## config.mk

```make
export PLATFORM = ihp-sg13g2
export DESIGN_NAME = st_serializer
export DESIGN_NICKNAME = d
export VERILOG_FILES = /design/src/rtl/st_serializer.sv
export SDC_FILE = /design/constraint.sdc
export NUM_CORES = 1
export LEC_CHECK = 0
export BUFFER_PORTS_ARGS = -buffer_cell sg13g2_buf_2
export CORE_AREA = 20 20 214 217
export CTS_BUF_LIST = sg13g2_buf_4 sg13g2_buf_8 sg13g2_buf_16
export DETAILED_ROUTE_END_ITERATION = 6
export DIE_AREA = 0 0 234 237
export PLACE_DENSITY = 0.69
export SYNTH_ARGS = -nofsm -noshare
export SYNTH_HDL_FRONTEND = slang
export SYNTH_SLANG_ARGS = --single-unit
```

## constraint.sdc

```tcl
create_clock -name clk -period 1.15 [get_ports clk]
set_input_delay 0.115 -clock clk [delete_from_list [all_inputs] [get_ports clk]]
set_output_delay 0.115 -clock clk [all_outputs]
set_load 0.05 [all_outputs]
```

## src/rtl/st_serializer.sv

```systemverilog
// st_serializer: accepts one typed, variable-length message per handshake and
// emits it as a WIDTH-bit streaming packet with sop/eop/len framing and full
// valid/ready backpressure. Messages of the wrong type or with an out-of-range
// byte count are consumed and counted in a saturating drop counter.
module st_serializer #(
   parameter int WIDTH     = 32,
   parameter int MAX_BYTES = 16,
   parameter int TYPE_W    = 8,
   parameter int MSG_TYPE  = 3
) (
   input  logic                           clk,
   input  logic                           rst_n,
   input  logic                           i_msg_valid,
   output logic                           i_msg_ready,
   input  logic [TYPE_W-1:0]              i_msg_type,
   input  logic [$clog2(MAX_BYTES+1)-1:0] i_msg_nbytes,
   input  logic [MAX_BYTES*8-1:0]         i_msg_payload,
   output logic                           o_pkt_valid,
   input  logic                           o_pkt_ready,
   output logic                           o_pkt_sop,
   output logic                           o_pkt_eop,
   output logic [$clog2(WIDTH/8)-1:0]     o_pkt_len,
   output logic [WIDTH-1:0]               o_pkt_data,
   output logic [15:0]                    o_drop_cnt
);

   localparam int BPB       = WIDTH / 8;
   localparam int LEN_W     = $clog2(BPB);
   localparam int MAX_BEATS = (MAX_BYTES + BPB - 1) / BPB;
   localparam int IDX_W     = (MAX_BEATS > 1) ? $clog2(MAX_BEATS) : 1;
   localparam int PAD_W     = MAX_BEATS * WIDTH;

   typedef enum logic {
      IDLE,
      SEND
   } state_t;

   state_t           state_q;
   logic [IDX_W-1:0] idx_q;
   logic [IDX_W-1:0] last_idx_q;
   logic [LEN_W-1:0] tail_len_q;
   logic [PAD_W-1:0] pad_q;

   logic             pkt_valid_q;
   logic             pkt_sop_q;
   logic             pkt_eop_q;
   logic [LEN_W-1:0] pkt_len_q;
   logic [WIDTH-1:0] pkt_data_q;
   logic [15:0]      drop_cnt_q;

   logic [PAD_W-1:0] pad_d;
   logic [IDX_W-1:0] last_idx_d;
   logic [IDX_W-1:0] nxt_idx_d;
   logic [WIDTH-1:0] nxt_data_d;
   logic             msg_ok_d;
   logic             msg_hs_d;

   // Ready only in IDLE and never while reset is asserted, so reset wins over
   // a simultaneous handshake.
   assign i_msg_ready = rst_n && (state_q == IDLE);
   assign msg_hs_d    = i_msg_valid && i_msg_ready;

   assign o_pkt_valid = pkt_valid_q;
   assign o_pkt_sop   = pkt_sop_q;
   assign o_pkt_eop   = pkt_eop_q;
   assign o_pkt_len   = pkt_len_q;
   assign o_pkt_data  = pkt_data_q;
   assign o_drop_cnt  = drop_cnt_q;

   // Decode the offered message: validity, beat count, and the payload with
   // bytes beyond nbytes zeroed and padded out to a whole number of beats.
   always_comb begin
      // NOTE: every always_comb output gets a default first so no path can
      // leave it unassigned and infer a latch.
      pad_d      = '0;
      msg_ok_d   = (i_msg_type == TYPE_W'(MSG_TYPE)) &&
                   (i_msg_nbytes != '0) &&
                   (int'(i_msg_nbytes) <= MAX_BYTES);
      last_idx_d = IDX_W'((int'(i_msg_nbytes) + BPB - 1) / BPB - 1);
      for (int k = 0; k < MAX_BYTES; k++) begin
         if (k < int'(i_msg_nbytes)) begin
            pad_d[8*k +: 8] = i_msg_payload[8*k +: 8];
         end
      end
   end

   // Next beat selection while a packet is in flight.
   always_comb begin
      nxt_idx_d  = idx_q + 1'b1;
      nxt_data_d = pad_q[int'(nxt_idx_d)*WIDTH +: WIDTH];
   end

   // Payload store: loaded on an accepted message, read only in SEND.
   // NOTE: this wide data register carries no reset; its contents are never
   // observed until a handshake has overwritten them.
   always_ff @(posedge clk) begin
      if (msg_hs_d && msg_ok_d) begin
         pad_q <= pad_d;
      end
   end

   // Control FSM with registered packet outputs and the drop counter.
   always_ff @(posedge clk) begin
      // NOTE: sequential state uses non-blocking assignments only, so every
      // register samples the pre-edge values of its peers.
      if (!rst_n) begin
         state_q     <= IDLE;
         idx_q       <= '0;
         last_idx_q  <= '0;
         tail_len_q  <= '0;
         pkt_valid_q <= 1'b0;
         pkt_sop_q   <= 1'b0;
         pkt_eop_q   <= 1'b0;
         pkt_len_q   <= '0;
         pkt_data_q  <= '0;
         drop_cnt_q  <= '0;
      end else begin
         case (state_q)
            IDLE: begin
               if (msg_hs_d) begin
                  if (msg_ok_d) begin
                     state_q     <= SEND;
                     idx_q       <= '0;
                     last_idx_q  <= last_idx_d;
                     tail_len_q  <= i_msg_nbytes[LEN_W-1:0];
                     pkt_valid_q <= 1'b1;
                     pkt_sop_q   <= 1'b1;
                     pkt_eop_q   <= (last_idx_d == '0);
                     pkt_len_q   <= (last_idx_d == '0) ? i_msg_nbytes[LEN_W-1:0] : '0;
                     pkt_data_q  <= pad_d[WIDTH-1:0];
                  end else if (drop_cnt_q != 16'hFFFF) begin
                     drop_cnt_q <= drop_cnt_q + 16'd1;
                  end
               end
            end
            SEND: begin
               // Outputs only move on an accepted beat, so a stalled sink sees
               // them held stable.
               if (o_pkt_ready) begin
                  if (pkt_eop_q) begin
                     state_q     <= IDLE;
                     pkt_valid_q <= 1'b0;
                     pkt_sop_q   <= 1'b0;
                     pkt_eop_q   <= 1'b0;
                     pkt_len_q   <= '0;
                     pkt_data_q  <= '0;
                  end else begin
                     idx_q      <= nxt_idx_d;
                     pkt_sop_q  <= 1'b0;
                     pkt_eop_q  <= (nxt_idx_d == last_idx_q);
                     pkt_len_q  <= (nxt_idx_d == last_idx_q) ? tail_len_q : '0;
                     pkt_data_q <= nxt_data_d;
                  end
               end
            end
            default: state_q <= IDLE;
         endcase
      end
   end

endmodule

```

# After elaboration in Yosys (flattened, before gate mapping)
# Index checks and enable logic that the tools add are counted.
dict set report totals {
  register_bits 188
  latch_bits 0
  ram_bits 0
  rom_bits 0
  inputBits 145
  out_inout_bits 54
  wordCells 109
  n_memories 0
}
dict set report op_classes {
  n_addsub 6
  multipliers 0
  div_mod_pow 0
  order_cmp 17
  eq_ne 8
  shift 1
  mux 38
  bitwise_logic 3
  n_reduce_logical 13
}
# op count
set op_table {}
lappend op_table {{32-bit 2-to-1 mux} 4}
lappend op_table {{128-bit by 8-bit variable part select with 32-bit output} 1}
lappend op_table {{32-bit one-hot mux with 2 select lines} 1}
lappend op_table {{4-bit by 5-bit less-than comparator with 1-bit output (first input constant)} 8}
lappend op_table {{8-bit 2-to-1 mux} 4}
lappend op_table {{3-bit by 5-bit less-than comparator with 1-bit output (first input constant)} 4}
lappend op_table {{2-bit 2-to-1 mux} 10}
lappend op_table {{16-bit by 1-bit adder with 16-bit output (second input constant)} 1}
lappend op_table {{16-bit != test (second input constant)} 1}
lappend op_table {{1-bit 2-to-1 mux} 13}
lappend op_table {{4-bit AND reduction} 3}
lappend op_table {{1-bit by 5-bit less-than comparator with 1-bit output (first input constant)} 2}
lappend op_table {{2-bit by 5-bit less-than comparator with 1-bit output (first input constant)} 2}
lappend op_table {{8-bit by 2-bit equality test with 1-bit output (second input constant)} 1}
lappend op_table {{2-bit != test (second input constant)} 4}
lappend op_table {{1-bit one-hot mux with 2 select lines} 4}
lappend op_table {{2-bit one-hot mux with 2 select lines} 2}
lappend op_table {{6-bit by 1-bit subtractor with 7-bit output (second input constant)} 1}
lappend op_table {{5-bit by 3-bit adder with 6-bit output (second input constant)} 1}
lappend op_table {{3-bit AND reduction} 2}
lappend op_table {{5-bit <= comparator (second input constant)} 1}
lappend op_table {{1-bit logical AND} 5}
lappend op_table {{5-bit nonzero test} 1}
lappend op_table {{2-bit by 1-bit adder with 2-bit output} 1}
lappend op_table {{8 further kinds} 9}

# Logic depth before layout (Yosys ltp)
# Gate-level depths: netlist of the first run.
dict set report depth {
  depth_word 11
  depth_mapped 9
  mapped_depth_nobuf 5
}

# Worst setup path before layout of the first run
# Ideal clock, no wire load.
dict set report synth_timing {
  kind {reg-to-reg}
  startpoint {register drop_cnt_q[0], in the netlist o_drop_cnt[0]}
  endpoint {register drop_cnt_q[14], in the netlist o_drop_cnt[14]}
  setup_ns 0.118
  t_arrival_ns 1.271
  required_ns 1.032
  path_slack_ns -0.238
  path_stages_with_launch 7
  n_path_buf 1
  period_less_slack_ns 1.388
  path_cell_list {dfrbpq_1 > and3_1 > buf_2 > nand4_1 > nor3_1 > nand3_1 > mux2_1}
}
dict set report synth_between {
  elab_chain_len 2
  elab_cells_between_ends 3
  cone_classes {1 x add/sub; 1 x eq/ne; 1 x reduce/logical}
}
# item line
set synth_rtl {}
lappend synth_rtl {{start: declaration} 49} ;# logic [15:0] drop_cnt_q;
lappend synth_rtl {{start signal: assignment} 132} ;# drop_cnt_q <= drop_cnt_q + 16'd1;
lappend synth_rtl {{branches (longest 2 deep; another with 16-bit by 1-bit adder with 16-bit output)} --}
# Several ways; the timed one is not identified.
# A chain may end at the register's enable or synchronous reset.

# Worst setup path in the final report of the first run
dict set report layout_timing {
  startpoint {register state_q}
  endpoint {register pad_q[125]}
}
dict set report layout_between {
  elab_chain_len 4
}
# item line
set layout_rtl {}
lappend layout_rtl {{start: declaration} 38} ;# state_t state_q;
lappend layout_rtl {{start signal: assignment} 107} ;# state_q <= IDLE;
lappend layout_rtl {{start signal: assignment} 122} ;# state_q <= SEND;
lappend layout_rtl {{start signal: assignment} 141} ;# state_q <= IDLE;
lappend layout_rtl {{1-bit NOT} --}
lappend layout_rtl {{1-bit logical AND} 60} ;# assign i_msg_ready = rst_n && (state_q == IDLE);
lappend layout_rtl {{1-bit logical AND} 61} ;# assign msg_hs_d = i_msg_valid && i_msg_ready;
lappend layout_rtl {{1-bit logical AND} 97} ;# if (msg_hs_d && msg_ok_d) begin
lappend layout_rtl {{end signal: assignment} 98} ;# pad_q <= pad_d;
lappend layout_rtl {{end: declaration} 42} ;# logic [PAD_W-1:0] pad_q;
# No other way between the ends.

==> flow_summary.yaml, run 1 <==
power_and_ir_drop:
  p_per_area_mw_per_mm2: 599.0
  power.switching_uw: 2518
  p_clk_share_pct: 39.4
  comb_power_share_pct: 6.0
  power.total_uw: 15730
  power_frac_seq_pct: 54.6
  power_switching_share_pct: 16.01
  ir_drop_uv: 27860
  leakagePower_uw: 0.9385
  internal_power_uw: 13210
global_route:
  grt_usage_pct: 10.41
  gr-total-overflow: 0
  grt_max_degree: 17
  grt_pass1_wl_mm: 66.13
  antenna_found_initial: 0
  grt_pass1_vias: 9316
clocking:
  clock_path_buffers: 3
  clock-sinks: 188
  clk_latency_ns: 0.37
  numCtsBuffers: 49
  clkSlewWorstSetupHoldPaths_ns: 0.03
  cts_tree: "built"
  root_buffer: "buf_8"
  htreeDepth: 5
synthesis:
  synth-main-ff-cell: "dfrbpq_1"
  syn_avg_cell_area_um2: 17.75
  synth_top_cell_by_area: "dfrbpq_1"
  synth_cell_type_count: 35
  synth-seq-area-share_pct: 53.88
  netlist_instances: 963
  ys_ff_latch: 188
  netlist_top_cells_count: "188 x dfrbpq_1, 138 x o21ai_1, 112 x nand3_1"
  synth_most_common_cell: "dfrbpq_1"
  synth_area_leaders: "dfrbpq_1 54%, o21ai_1 7.3%, mux4_1 7.1%, nand3_1 5.9%, inv_1 3.5%"
  synth_top_area_share_pct: 53.88
  netlist_area_mm2: 0.01709
  ys_warn_count: 1
sta:
  slew_viol_final: 0
  worst_pin_slew_ns: 0.2218
  final-setup-viol-count: 5
  fanout_violations: 1
  post-route-period-util_pct: 103.3
  rsz0062_at_grt: "yes"
  finalHoldViolCount: 0
  setup_slack_ns: -0.03788
  period_needed_ns: 1.188
  clock.fmax_mhz: 841.8
  slew_headroom_pct: 91.15
  skew_ns: 0.005761
detailed_routing:
  viasPerCell: 5.503
  dr.pass1.iters: 5
  drc: 0
  drt_wl_total_mm: 44.77
  ant_nets: 0
  wl_per_cell_um: 26.92
  vias: 9151
  drt_iter0_drc: 571
place:
  pre_cts_ws_ns: -0.2633
  gp_congestion: 0.5586
  io_buffer_count: 198
  dpl.hpwl_mm: 32.34
critical_path:
  worstSetupPathType: "flop to flop"
  startpoint_type: "flop"
  arrival_ns: 1.42
  r2r_start: "state_q$_SDFF_PN0_"
  worst_ep_required_time_ns: 1.38
  crit_path_end_kind: "flop"
  ff2ff_setup_slack_ns: -0.04
  crit_fanout: 8
  startpoint: "state_q$_SDFF_PN0_"
status:
  failed_checks: "fanout limit, setup timing"
  status: "complete, but fails checks"
floorplan:
  ios: 199
  core_area_mm2: 0.03729
  die_h_um: 237
  initial_core_util_pct: 45.84
  taps: 0
  die-area_mm2: 0.05546
  die_w_um: 234
  rows: 51
worst_hold_path:
  worstHoldPathType: "input pin to flop"
  min-delay-start: "o_pkt_ready"
final_layout:
  syn2layout_area_growth_pct: 53.62
  fin_nets: 1805
  insertedDiodeCount: 0
  drive_above_1_share_pct: 24.05
job:
  cap_violations: 0
==> cell usage in the layout (no fill, tap or decap), types with 12 or more instances in the layout <==
| cell type | n |
|---|---|
| buf_2 | 235 |
| tiehi | 188 |
| dfrbpq_1 | 177 |
| o21ai_1 | 138 |
| dlygate4sd3_1 | 124 |
| inv_1 | 116 |
| buf_1 | 114 |
| nand3_1 | 112 |
| buf_8 | 76 |
| nor2_1 | 51 |
| nand2_1 | 43 |
| buf_16 | 35 |
| a21oi_1 | 34 |
| mux4_1 | 32 |
| a22oi_1 | 30 |
| a221oi_1 | 26 |
| and2_1 | 16 |
| buf_4 | 13 |
| nand4_1 | 12 |
| nand2_2 | 12 |
==> worst max-delay path, cell delays in order (launching register included) <==
cell	delay, ns
dfrbpq_2	0.20
nor2b_2	0.10
and4_2	0.29
buf_16	0.12
buf_16	0.08
buf_16	0.07
nand3_1	0.10
o21ai_1	0.08
==> metal layers <==
layer	vias to the layer above	global-route usage (%)	routed length [um]
Metal3	244	15.95	19000
Metal1	4766	-	-
Metal4	0	0.2242	1536
Metal2	4141	26.75	24230
Metal5	-	0	0
==> final timing paths <==
path / depth (start not counted) / to
hold reg to reg: 2 / pad_q[12]$_DFFE_PP_
setup reg to reg: 7 / pad_q[125]$_SDFFCE_PP0P_
setup / recovery: 7 / pad_q[125]$_SDFFCE_PP0P_
hold / removal: 4 / state_q$_SDFF_PN0_
==> per-stage QoR <==
step	std cells	util, %	hold WS (ns)	instance area, um^2	setup TNS (ns)
finish	1663	70.42	0.02512	26260	-0.06897
global route	1663	70.42	0.008789	26260	-2.191
CTS	1635	67.89	0.001352	25320	-0.00002887
detailed placement	1451	58.18	0.2769	21690	-25.72
global placement	1450	58.16	0.2702	21690	-21.73
floorplan	1150	-	0.2136	19470	-9.909
==> sequential cells by signal, indices dropped and copies added, names as in the netlist <==
register     cells
idx_q            2
last_idx_q       2
o_drop_cnt      16
o_pkt_data      32
o_pkt_eop        1
o_pkt_len        2
o_pkt_sop        1
o_pkt_valid      1
pad_q          128
state_q          1
tail_len_q       2
==> area by class of cell <==
class / count / area [um^2]
clock buffer: 49 / 1504
clock inverter: 5 / 27.22
fill: 1638 / 11030
inverter: 111 / 604.2
multi-input combinational: 574 / 6481
sequential: 188 / 9230
tie: 188 / 1364
timing repair buffer: 548 / 7049
==> kinds of logic (layout without fill, tap and decap cells) <==
family	Yosys count	after routing	share of synthesized area, %
other	1	188	0.04246
flip-flops	188	188	53.88
multiplexers	39	39	7.877
buffers and inverters	200	713	8.779
AND/OR/NAND/NOR	299	299	15.55
XOR/XNOR	3	3	0.2548
AO/OA/AOI/OAI	233	233	13.61
==> power groups by stage <==
stage               registers [uW]  logic [uW]  clock network, uW
floorplan                     8650         302                  0
global placement              8650         629                  0
detailed placement            8660         634                  0
CTS                           8590         900               6240
global route                  8590        1020               6510
finish                        8590         940               6200
==> timing repair <==
action	CTS	global route
endpoints found under the setup margin	97	113
gates resized for setup	8	71
setup buffers	6	30
hold buffers	124	0
pin swaps	12	54
endpoints found under the hold margin	140	0
Note: power is estimated with default switching activity, not from simulation.
==> inputs of run 2 (changes only) <==
--- a/config.mk
+++ b/config.mk
@@ -6,11 +6,11 @@
 export NUM_CORES = 1
 export LEC_CHECK = 0
 export BUFFER_PORTS_ARGS = -buffer_cell sg13g2_buf_2
-export CORE_AREA = 20 20 214 217
+export CORE_AREA = 20 20 206 209
 export CTS_BUF_LIST = sg13g2_buf_4 sg13g2_buf_8 sg13g2_buf_16
 export DETAILED_ROUTE_END_ITERATION = 6
-export DIE_AREA = 0 0 234 237
-export PLACE_DENSITY = 0.69
+export DIE_AREA = 0 0 226 229
+export PLACE_DENSITY = 0.74
 export SYNTH_ARGS = -nofsm -noshare
 export SYNTH_HDL_FRONTEND = slang
 export SYNTH_SLANG_ARGS = --single-unit
==> flow_summary.yaml, run 2 (synthesized netlist as in run 1, its figures left out) <==
clocking:
  htreeDepth: 5
  clock-sinks: 188
  root_buffer: "buf_8"
  numCtsBuffers: 49
  clkSlewWorstSetupHoldPaths_ns: 0.03
  clk_latency_ns: 0.37
  cts_tree: "built"
  clock_path_buffers: 3
detailed_routing:
  vias: 9380
  wl_metal4_mm: 2.489
  drc: 0
  drt_wl_total_mm: 46.73
  metal2_length_mm: 25.23
  viasPerCell: 5.730
  ant_nets: 0
  wl_metal3_mm: 19.01
  drt_iter0_drc: 511
  dr.pass1.iters: 4
  wl_per_cell_um: 28.55
final_layout:
  num-fill-cells: 1311
  final_area_mm2: 0.02629
  top_register: "pad_q"
  fin_nets: 1779
  syn2layout_area_growth_pct: 53.77
  multi_input_area_mm2: 0.006505
  largest_reg_flops: 128
  drive_above_1_share_pct: 24.92
  final_cell_mix: "232 x buf_2, 188 x tiehi, 177 x dfrbpq_1"
  insertedDiodeCount: 0
  final_common_cell: "buf_2"
  seqCellArea_mm2: 0.009230
place:
  dpl.hpwl_mm: 32.12
  io_buffer_count: 198
  gp_congestion: 0.5526
  pre_cts_ws_ns: -0.2562
  placed_cell_area_mm2: 0.02160
global_route:
  grt_usage_pct: 11.21
  grt_pass1_wl_mm: 66.64
  gr-total-overflow: 0
  grt_max_degree: 17
  grt_pass1_vias: 9261
  antenna_found_initial: 0
sta:
  rsz0062_at_grt: "yes"
  skew_ns: 0.006141
  final-setup-viol-count: 44
  slew_viol_final: 0
  finalSetupTns_ns: -0.5919
  setup_slack_ns: -0.06336
  post-route-period-util_pct: 105.5
  worst_pin_slew_ns: 0.2721
  period_needed_ns: 1.213
  slew_headroom_pct: 89.15
  fanout_violations: 1
  finalHoldViolCount: 0
  clock.fmax_mhz: 824.2
critical_path:
  critPathMaxStageDelay_ns: 0.24
  crit_fanout: 8
  arrival_ns: 1.44
  worst_ep_required_time_ns: 1.38
  crit_chain: "buf_8 -> nor2b_2 -> and4_2 -> buf_8 -> buf_8 -> buf_8 -> nand3_1 -> o21ai_1"
  path_common_cell: "buf_8"
  worstSetupPathType: "flop to flop"
  rr_worst_depth: 8
  crit_path_end_kind: "flop"
  crit_slowest_cell: "and4_2"
  startpoint_type: "flop"
job:
  cap_violations: 0
floorplan:
  initial_core_util_pct: 49.68
  taps: 0
  die_w_um: 226
  ios: 199
  die_h_um: 229
  core_area_mm2: 0.03441
  die-area_mm2: 0.05175
  rows: 49
power_and_ir_drop:
  leakagePower_uw: 0.7755
  p_per_area_mw_per_mm2: 599.9
  ir_drop_uv: 12430
worst_hold_path:
  worstHoldPathType: "input pin to flop"
  whs_path_depth: 4
status:
  status: "complete, but fails checks"
  failed_checks: "fanout limit, setup timing"
## run 2: cell type report
type / count / share of cell area (%)
clock buffer: 49 / 5.722
clock inverter: 5 / 0.1035
inverter: 111 / 2.299
multi-input combinational: 574 / 24.75
sequential: 188 / 35.11
tie: 188 / 5.191
timing repair buffer: 522 / 26.82
## run 2: worst max-delay path, delay by kind of cell, from the launching register on
family / cells / cell delay [ns]
DFF: 1 / 0.19
buffers and inverters: 4 / 0.36
and+or+nand+nor: 3 / 0.44
AOI/OAI and AO/OA: 1 / 0.08
## run 2: worst paths after layout
path,to,start,slack (ns)
max reg2reg,pad_q[96]$_SDFFCE_PP0P_,state_q$_SDFF_PN0_,-0.06
max,pad_q[96]$_SDFFCE_PP0P_,state_q$_SDFF_PN0_,-0.06
min reg2reg,pad_q[62]$_SDFFCE_PP0P_,pad_q[62]$_SDFFCE_PP0P_,0.29
min,state_q$_SDFF_PN0_,o_pkt_ready,0.02
## run 2: timing repair
action / 4_1_cts / 5_1_grt
setup buffers: 8 / 19
setup endpoints to repair: 115 / 166
hold endpoints to repair: 132 / 0
gates resized for setup: 24 / 76
hold buffers: 121 / 0
pin swaps: 16 / 41
## run 2: report_power, final
part           switching [uW]  internal, uW
clock network            2080          4140
registers                42.7          8550
logic                     436           517
total                    2560         13200
## run 2: metrics by stage
step                      total power [uW]  util (%)  std cells  hold slack (ns)
after floorplan                       8954         -       1150           0.2136
after global placement                9275     62.77       1436           0.2710
after detailed placement              9289     62.77       1436           0.2747
after CTS                            15710     73.63       1619         0.001854
after global routing                 16140     76.40       1637         0.007027
final                                15770     76.40       1637          0.02440
## run 2: metal layers
layer / global-route usage, % / vias to the layer above / share of wire (%)
Metal2: 29.44 / 4352 / 54
Metal1: - / 4707 / -
Metal4: 0.6113 / 0 / 5.3
Metal3: 16.44 / 321 / 41
Metal5: 0 / - / 0
==> inputs of run 3 (changes only) <==
--- a/config.mk
+++ b/config.mk
@@ -5,11 +5,13 @@
 export SDC_FILE = /design/constraint.sdc
 export NUM_CORES = 1
 export LEC_CHECK = 0
+export ABC_AREA = 1
 export BUFFER_PORTS_ARGS = -buffer_cell sg13g2_buf_2
-export CORE_AREA = 20 20 206 209
+export CORE_AREA = 20 20 204 207
 export CTS_BUF_LIST = sg13g2_buf_4 sg13g2_buf_8 sg13g2_buf_16
+export CTS_CLUSTER_DIAMETER = 150
 export DETAILED_ROUTE_END_ITERATION = 6
-export DIE_AREA = 0 0 226 229
+export DIE_AREA = 0 0 224 227
 export PLACE_DENSITY = 0.74
 export SYNTH_ARGS = -nofsm -noshare
 export SYNTH_HDL_FRONTEND = slang
==> flow_summary.yaml, run 3 <==
critical_path:
  r2r-end: "o_drop_cnt[0]$_SDFFE_PN0P_"
  rr_worst_depth: 12
  worst_ep_required_time_ns: 1.40
  crit_chain: "inv_2 -> nor3_2 -> nand4_1 -> nor3_2 -> nand3_1 -> nor3_2 -> nand3_1 -> buf_4 -> buf_2 -> nand3_1 -> nand2_1 -> nor2_1"
  critical_path.top_delay_family: "simple AND/OR/NAND/NOR gates"
  crit_fanout: 5
  ff2ff_setup_slack_ns: -0.25
  crit_buf_inv: 3
  crit_slowest_cell: "dfrbpq_2"
  r2r_start: "o_drop_cnt[2]$_SDFFE_PN0P_"
  startpoint_type: "flop"
  worstSetupPathType: "flop to flop"
  critPathMaxStageDelay_ns: 0.19
  arrival_ns: 1.65
  crit_path_end_kind: "flop"
place:
  placed_cell_area_mm2: 0.02115
  dpl.hpwl_mm: 32.72
  gp_congestion: 0.5855
  io_buffer_count: 198
power_and_ir_drop:
  ir_drop_uv: 14330
  p_per_area_mw_per_mm2: 639.8
  leakagePower_uw: 0.7323
global_route:
  grt_usage_pct: 11.11
  grt_max_degree: 17
  gr-total-overflow: 0
  grt_pass1_wl_mm: 65.26
  antenna_found_initial: 0
  grt_pass1_vias: 9619
final_layout:
  multi_input_area_mm2: 0.006650
  drive_above_1_share_pct: 23.48
  syn2layout_area_growth_pct: 51.12
  insertedDiodeCount: 0
  fin_nets: 1833
  final_common_cell: "nand2_1"
  num-fill-cells: 1395
  largest_reg_flops: 128
  top_register: "pad_q"
  final_cell_mix: "232 x nand2_1, 228 x buf_2, 188 x tiehi"
  final_area_mm2: 0.02514
  seqCellArea_mm2: 0.009223
  fin_util_pct: 75.36
clocking:
  clk_latency_ns: 0.37
  cts_tree: "built"
  root_buffer: "buf_8"
  htreeDepth: 5
  clock_path_buffers: 3
  clock-sinks: 188
  numCtsBuffers: 49
  clkSlewWorstSetupHoldPaths_ns: 0.03
detailed_routing:
  wl_per_cell_um: 25.92
  vias: 9277
  drt_wl_total_mm: 43.83
  drt_iter0_drc: 547
  dr.pass1.iters: 5
  viasPerCell: 5.486
  ant_nets: 0
  drc: 0
sta:
  worst_pin_slew_ns: 0.2433
  slew_viol_final: 0
  rsz0062_at_grt: "yes"
  finalHoldViolCount: 0
  clock.fmax_mhz: 715.7
  final-setup-viol-count: 41
  post-route-period-util_pct: 121.5
  setup_slack_ns: -0.2472
  slew_headroom_pct: 90.30
  fanout_violations: 1
  period_needed_ns: 1.397
  skew_ns: 0.003597
floorplan:
  ios: 199
  die_w_um: 224
  die_h_um: 227
  rows: 48
  die-area_mm2: 0.05085
  initial_core_util_pct: 49.87
  core_area_mm2: 0.03336
  taps: 0
synthesis:
  synth_most_common_cell: "nand2_1"
  synth_top_cell_by_area: "dfrbpq_1"
  netlist_top_cells_count: "243 x nand2_1, 188 x dfrbpq_1, 164 x o21ai_1"
  netlist_area_mm2: 0.01663
  synth-seq-area-share_pct: 55.38
  netlist_instances: 1024
  syn_avg_cell_area_um2: 16.24
  ys_ff_latch: 188
  synth_area_leaders: "dfrbpq_1 55%, nand2_1 11%, o21ai_1 8.9%, a22oi_1 5.0%, a21oi_1 3.9%"
  synth-main-ff-cell: "dfrbpq_1"
  synth_cell_type_count: 29
  ys_warn_count: 1
  synth_top_area_share_pct: 55.38
worst_hold_path:
  min-delay-start: "i_msg_payload[9]"
  min_to: "pad_q[9]$_DFFE_PP_"
  whs_path_depth: 4
  worstHoldPathType: "input pin to flop"
status:
  failed_checks: "fanout limit, setup timing"
  status: "complete, but fails checks"
job:
  cap_violations: 0
-- run 3: cell types whose count changed after synthesis, sizes merged, moves of 42 or more --
cell / previous run / this run
nand3: 112 / 13
nand2: 55 / 246
inv: 111 / 39
a22oi: 30 / 76
a21oi: 34 / 76
-- run 3: tightest hold or removal path, cell delays in order --
cell     delay (ns)
buf_2          0.06
nor2b_1        0.09
nand2_2        0.04
o21ai_1        0.04
-- run 3: through the flow --
stage               total power (uW)  cells  setup slack (ns)  setup TNS (ns)  hold slack [ns]
detailed placement              9669   1517           -0.5133          -68.30           0.2815
global route                   16470   1691           -0.4035          -9.790         0.001649
global placement                9662   1513           -0.3142          -46.10           0.2777
CTS                            16060   1681           -0.2445          -3.482         0.001777
finish                         16080   1691           -0.2472          -4.051          0.01596
floorplan                       9350   1211           -0.3884          -7.397           0.2201
-- run 3: cell families after synthesis --
logic type      count (synthesis)  share of synthesized area (%)
mux                            25                          2.727
xor+xnor                        6                         0.5237
other cells                     1                        0.04364
buf+inv                       114                          5.160
flops                         188                          55.38
simple gates                  365                          17.17
compound gates                325                          19.00
-- run 3: worst max-delay path by stage --
stage	start	to	slack, ns	cells past startpoint
floorplan	o_drop_cnt[1]$_SDFFE_PN0P_	o_drop_cnt[1]$_SDFFE_PN0P_	-0.39	11
global placement	i_msg_type[3]	pad_q[121]$_SDFFCE_PP0P_	-0.31	10
detailed placement	i_msg_type[3]	o_pkt_data[31]$_SDFFE_PN0P_	-0.51	12
CTS	o_drop_cnt[1]$_SDFFE_PN0P_	o_drop_cnt[6]$_SDFFE_PN0P_	-0.24	12
global route	o_drop_cnt[1]$_SDFFE_PN0P_	o_drop_cnt[6]$_SDFFE_PN0P_	-0.40	12
finish	o_drop_cnt[2]$_SDFFE_PN0P_	o_drop_cnt[0]$_SDFFE_PN0P_	-0.25	12
-- run 3: layout make-up --
type | instances | share of cell area, %
clock inverter | 5 | 0.1083
multi-input combinational | 721 | 26.45
sequential | 188 | 36.69
tie | 188 | 5.428
clock buffer | 49 | 5.983
timing repair buffer | 501 | 24.37
inverter | 39 | 0.9744
-- run 3: layer usage --
metal   track usage [%]  vias up  wire length [um]
Metal5                0        -                74
Metal2            26.05     4201             21270
Metal3            19.06      266             20740
Metal1                -     4800                 -
Metal4          0.09582       10              1749
-- run 3: timing repair --
item	4_1_cts	5_1_grt
hold endpoints to repair	107	1
pin swaps	3	22
gates resized for setup	25	70
hold buffers	107	1
setup buffers	3	9
endpoints found under the setup margin	100	120
-- run 3: report_power, final --
group / internal (uW) / total [uW] / switching (uW)
combinational: 485 / 928 / 443
sequential: 8910 / 8930 / 23.2
clock: 4140 / 6230 / 2090
total: 13500 / 16100 / 2550
